## config.mk

```make
export PLATFORM = asap7
export DESIGN_NAME = regfile_sb
export DESIGN_NICKNAME = d
export VERILOG_FILES = /design/src/rtl/regfile_sb.sv
export SDC_FILE = /design/constraint.sdc
export NUM_CORES = 2
export LEC_CHECK = 0
export BUFFER_PORTS_ARGS = -buffer_cell BUFx4_ASAP7_75t_R
export CAP_MARGIN = 20
export CORE_MARGIN = 1
export CORE_UTILIZATION = 38
export CORNER = TC
export CTS_BUF_LIST = BUFx8_ASAP7_75t_R
export CTS_CLUSTER_SIZE = 40
export DETAILED_ROUTE_END_ITERATION = 6
export GPL_TIMING_DRIVEN = 1
export PLACE_DENSITY_LB_ADDON = 0.2
export RECOVER_POWER = 50
export SLEW_MARGIN = 20
export SYNTH_ARGS = -nofsm -noshare
export SYNTH_HDL_FRONTEND = slang
export SYNTH_SLANG_ARGS = --single-unit
```

## constraint.sdc

```tcl
# times in ps, capacitances in fF
create_clock -name clk -period 210 [get_ports clk]
set_input_delay 10.5 -clock clk [delete_from_list [all_inputs] [get_ports clk]]
set_output_delay 10.5 -clock clk [all_outputs]
set_load 2 [all_outputs]
```

## src/rtl/regfile_sb.sv

```systemverilog
// Multi-read-port register file with a per-register pending-write scoreboard for hazard stalls.
// Optional write-to-read forwarding is enabled by defining REGFILE_BYPASS_EN.
module regfile_sb #(
  parameter int unsigned DW = 32,
  parameter int unsigned AW = 5,
  parameter int unsigned NR = 2
) (
  input  logic             clk,
  input  logic             rst_n,
  input  logic [NR*AW-1:0] rn_i,
  input  logic [NR-1:0]    rd_en_i,
  output logic [NR*DW-1:0] a_o,
  output logic [NR-1:0]    rbusy_o,
  output logic             stall_o,
  input  logic             write_i,
  input  logic [AW-1:0]    wn_i,
  input  logic [DW-1:0]    wd_i,
  input  logic             issue_i,
  input  logic [AW-1:0]    issue_wn_i
);

  localparam int unsigned DEPTH = 32'(1) << AW;

  logic [DW-1:0]    regs_q [DEPTH];
  logic [DEPTH-1:0] busy_q;
  logic [DEPTH-1:0] busy_d;
  logic             wr_valid;

  assign wr_valid = write_i && (wn_i != '0);

  // Scoreboard next state: the issue is applied last so it wins over a same-cycle write.
  always_comb begin
    busy_d = busy_q;
    if (write_i) begin
      busy_d[wn_i] = 1'b0;
    end
    if (issue_i) begin
      busy_d[issue_wn_i] = 1'b1;
    end
    busy_d[0] = 1'b0;
  end

  // Register array and busy bits.
  always_ff @(posedge clk or negedge rst_n) begin
    if (!rst_n) begin
      for (int k = 0; k < int'(DEPTH); k++) begin
        regs_q[k] <= '0;
      end
      busy_q <= '0;
    end else begin
      if (wr_valid) begin
        regs_q[wn_i] <= wd_i;
      end
      busy_q <= busy_d;
    end
  end

  // Combinational read ports; r0 always reads zero.
  for (genvar g = 0; g < int'(NR); g++) begin : g_rd
    logic [AW-1:0] addr;
    logic [DW-1:0] stored;
    assign addr   = rn_i[g*AW +: AW];
    assign stored = (addr == '0) ? '0 : regs_q[addr];
`ifdef REGFILE_BYPASS_EN
    logic hit;
    assign hit                = wr_valid && (addr == wn_i);
    assign a_o[g*DW +: DW]    = hit ? wd_i : stored;
    assign rbusy_o[g]         = hit ? 1'b0 : busy_q[addr];
`else
    assign a_o[g*DW +: DW]    = stored;
    assign rbusy_o[g]         = busy_q[addr];
`endif
  end

  assign stall_o = |(rd_en_i & rbusy_o);

endmodule

```

==> out/metrics.cfg <==
[outcome]
status=complete, but fails checks
failed_checks=slew limit, setup timing

[floorplan]
initial_utilization=0.382
rows=184
dieArea_um2=2690
die_x_um=51.9
boundaryPins=125
die_h_um=51.9
coreArea_um2=2470

[clock_tree]
cts_tree=done
clk_pin_slew_ps=15
clock_sink_count=1023
numCtsBuffers=138
clock_path_buffers=3
h-tree-depth=4
clock_latency_ps=112
clockRootBuffer=BUFx8

[place]
dp_hpwl_mm=22.2
gp_congestion=0.602
pre_cts_ws_ps=-129
place_area_um2=1130
dp_cells=9896
portBuffers=124

[cells_and_area]
design_area_um2=1190
fin_cells=10400
multiInputGateArea_um2=476
post-route-util=0.479
final_nets=9869
num-fill-cells=12700
layout-drive-gt1-share=0.345
register_area_um2=388
area_growth_pct=25.5
antennaDiodeCount=0

[global_route]
gr-usage-all-layers=0.139
grt_max_degree=80
grt_pass1_vias=70200
grt_overflow=0
grt_pass1_wl_mm=45.0

[setup_path]
cp_max_fo=2
cp_top_family=compound AO/OA/AOI/OAI gates
r2r-end=regs_q[140]
worstPathRequired_ps=200
reg2reg_slack_ps=39
end_kind=output port
path_buf_inv=1
start_kind=register
crit_type=register to output port
startpoint=regs_q[297]
cp_cell_sequence=NAND2x1 > OA211x2 > OR3x1 > OA211x2 > OR3x1 > OA21x2 > BUFx6f
crit_slowest_cell=DFFASRHQNx1
reg2regPathDepth=5
arrival_ps=377
r2r-start=regs_q[140]
slowest_delay_ps=62

[worst_hold_path]
hp-class=input port to register
holdPathEnd=regs_q[275]
holdPathStages=4
hold_start=wd_i[19]

[logic_synthesis]
yosysWarnings=1
synth-seq-area-share=0.411
synthTopCellsByCount=1,034 x AO21x1, 1,023 x DFFASRHQNx1, 1,002 x NOR2x1, 990 x NAND2x1, 913 x OA211x2
synthFlopType=DFFASRHQNx1
syn_inst=7350
ys_types=31
avgSynthCellArea_um2=0.129
synth_most_common_cell=AO21x1
yosysTopAreaCellShare=0.411
synthTopCellsByArea=DFFASRHQNx1 41%, OA211x2 11%, AO21x1 9.6%
ys_ff_latch=1023
yosys.area.top_type=DFFASRHQNx1
async_reset_ff_frac=1.00
synth_area_um2=945

[detailed_routing]
m4_length_mm=4.03
drt_iter0_drc=2298
wl_m3_mm=15.9
top_layer=M7
drtAntennaViolNets=0
wl_m2_mm=11.3
wl_per_cell_um=3.07
drt-pass1-iter-count=5
drc_errors=0
num_vias=83100
avgViaCountPerCell=8.01
drt_wl_total_mm=31.8

[power_and_ir_drop]
powerDensity_nw_per_um2=18900
p_leak_nw=879
power_mw=22.4
ir_drop_uv=6350

[timing]
hold_viol=0
whs_ps=12.8
rsz0062_at_grt=yes
fmax_mhz=2580
clock_skew_ps=0
period_needed_ps=388
period_share=1.85
tightest_slew_ps=365
setup_tns_ps=-12208
setup_viol_count_final=140
slew_headroom=-0.140
maxSlewViolCount=112
fin_ws_ps=-178

[job]
cap_violations=0

[layout make-up]
class                      count  share of cell area
tap                          461              0.0113
clock buffer                 179              0.0264
multi-input combinational   4999               0.401
tie                         1023              0.0377
sequential                  1023               0.327
inverter                     576              0.0216
clock inverter                64             0.00285
timing repair buffer        2050               0.172
[timing repair]
action	4_1_cts	5_1_grt
setup endpoints to repair	67	67
gates resized for setup	147	0
hold endpoints to repair	2022	0
pin swaps	323	133
setup buffers	66	21
hold buffers	151	0
[cell usage in the layout (no fill, tap or decap), drive strengths merged, types with 2 or more instances in the layout]
cell type | synthesis | layout
AND2 | 43 | 43
AND3 | 151 | 151
AND4 | 4 | 4
AO21 | 1034 | 1034
AO221 | 19 | 19
AO32 | 94 | 94
AOI221 | 3 | 3
BUF | 751 | 2229
DFFASRHQN | 1023 | 1023
INV | 576 | 640
NAND2 | 990 | 990
NOR2 | 1002 | 1002
OA21 | 109 | 109
OA211 | 913 | 913
OA31 | 2 | 2
OAI21 | 37 | 37
OAI22 | 31 | 31
OR2 | 37 | 37
OR3 | 525 | 525
TIEHI | 1 | 1023
[logic make-up after synthesis]
logic type | share of synthesized area
buffers and inverters | 0.0885
other | 0.0000463
AO/OA/AOI/OAI | 0.246
AND/OR/NAND/NOR | 0.255
flip-flops | 0.411
[worst max-delay path by stage]
stage,to,slack (ps),cells after the start
4_1_cts,a_o[12],-199,7
3_5_place_dp,a_o[2],-129,9
2_1_floorplan,stall_o,-29,6
3_3_place_gp,a_o[2],-130,9
5_1_grt,a_o[9],-203,7
6_report,a_o[9],-178,7
[worst min-delay path: stages]
cell and delay [ps]:
BUFx2 16, BUFx4 25, BUFx2 45, AO21x1 38
[sequential cells by signal (all words and copies together), names as in the netlist]
signal  cells
busy_q     31
regs_q    992
[power breakdown]
part           total (mW)  switching (mW)  leakage (nW)  internal, mW
sequential           8.47            1.28           189          7.18
combinational        8.72            3.52           645          5.20
clock                5.21            2.28          45.4          2.93
total                22.4            7.08           879          15.3
[metal layers]
layer  global-route usage  vias up
M7                0.00126        -
M6                      0        6
M5                 0.0197        8
M4                 0.0347      486
M3                  0.291     6373
M2                  0.329    47400
M1                      -    28800
Power figures use the tool's default switching activity.
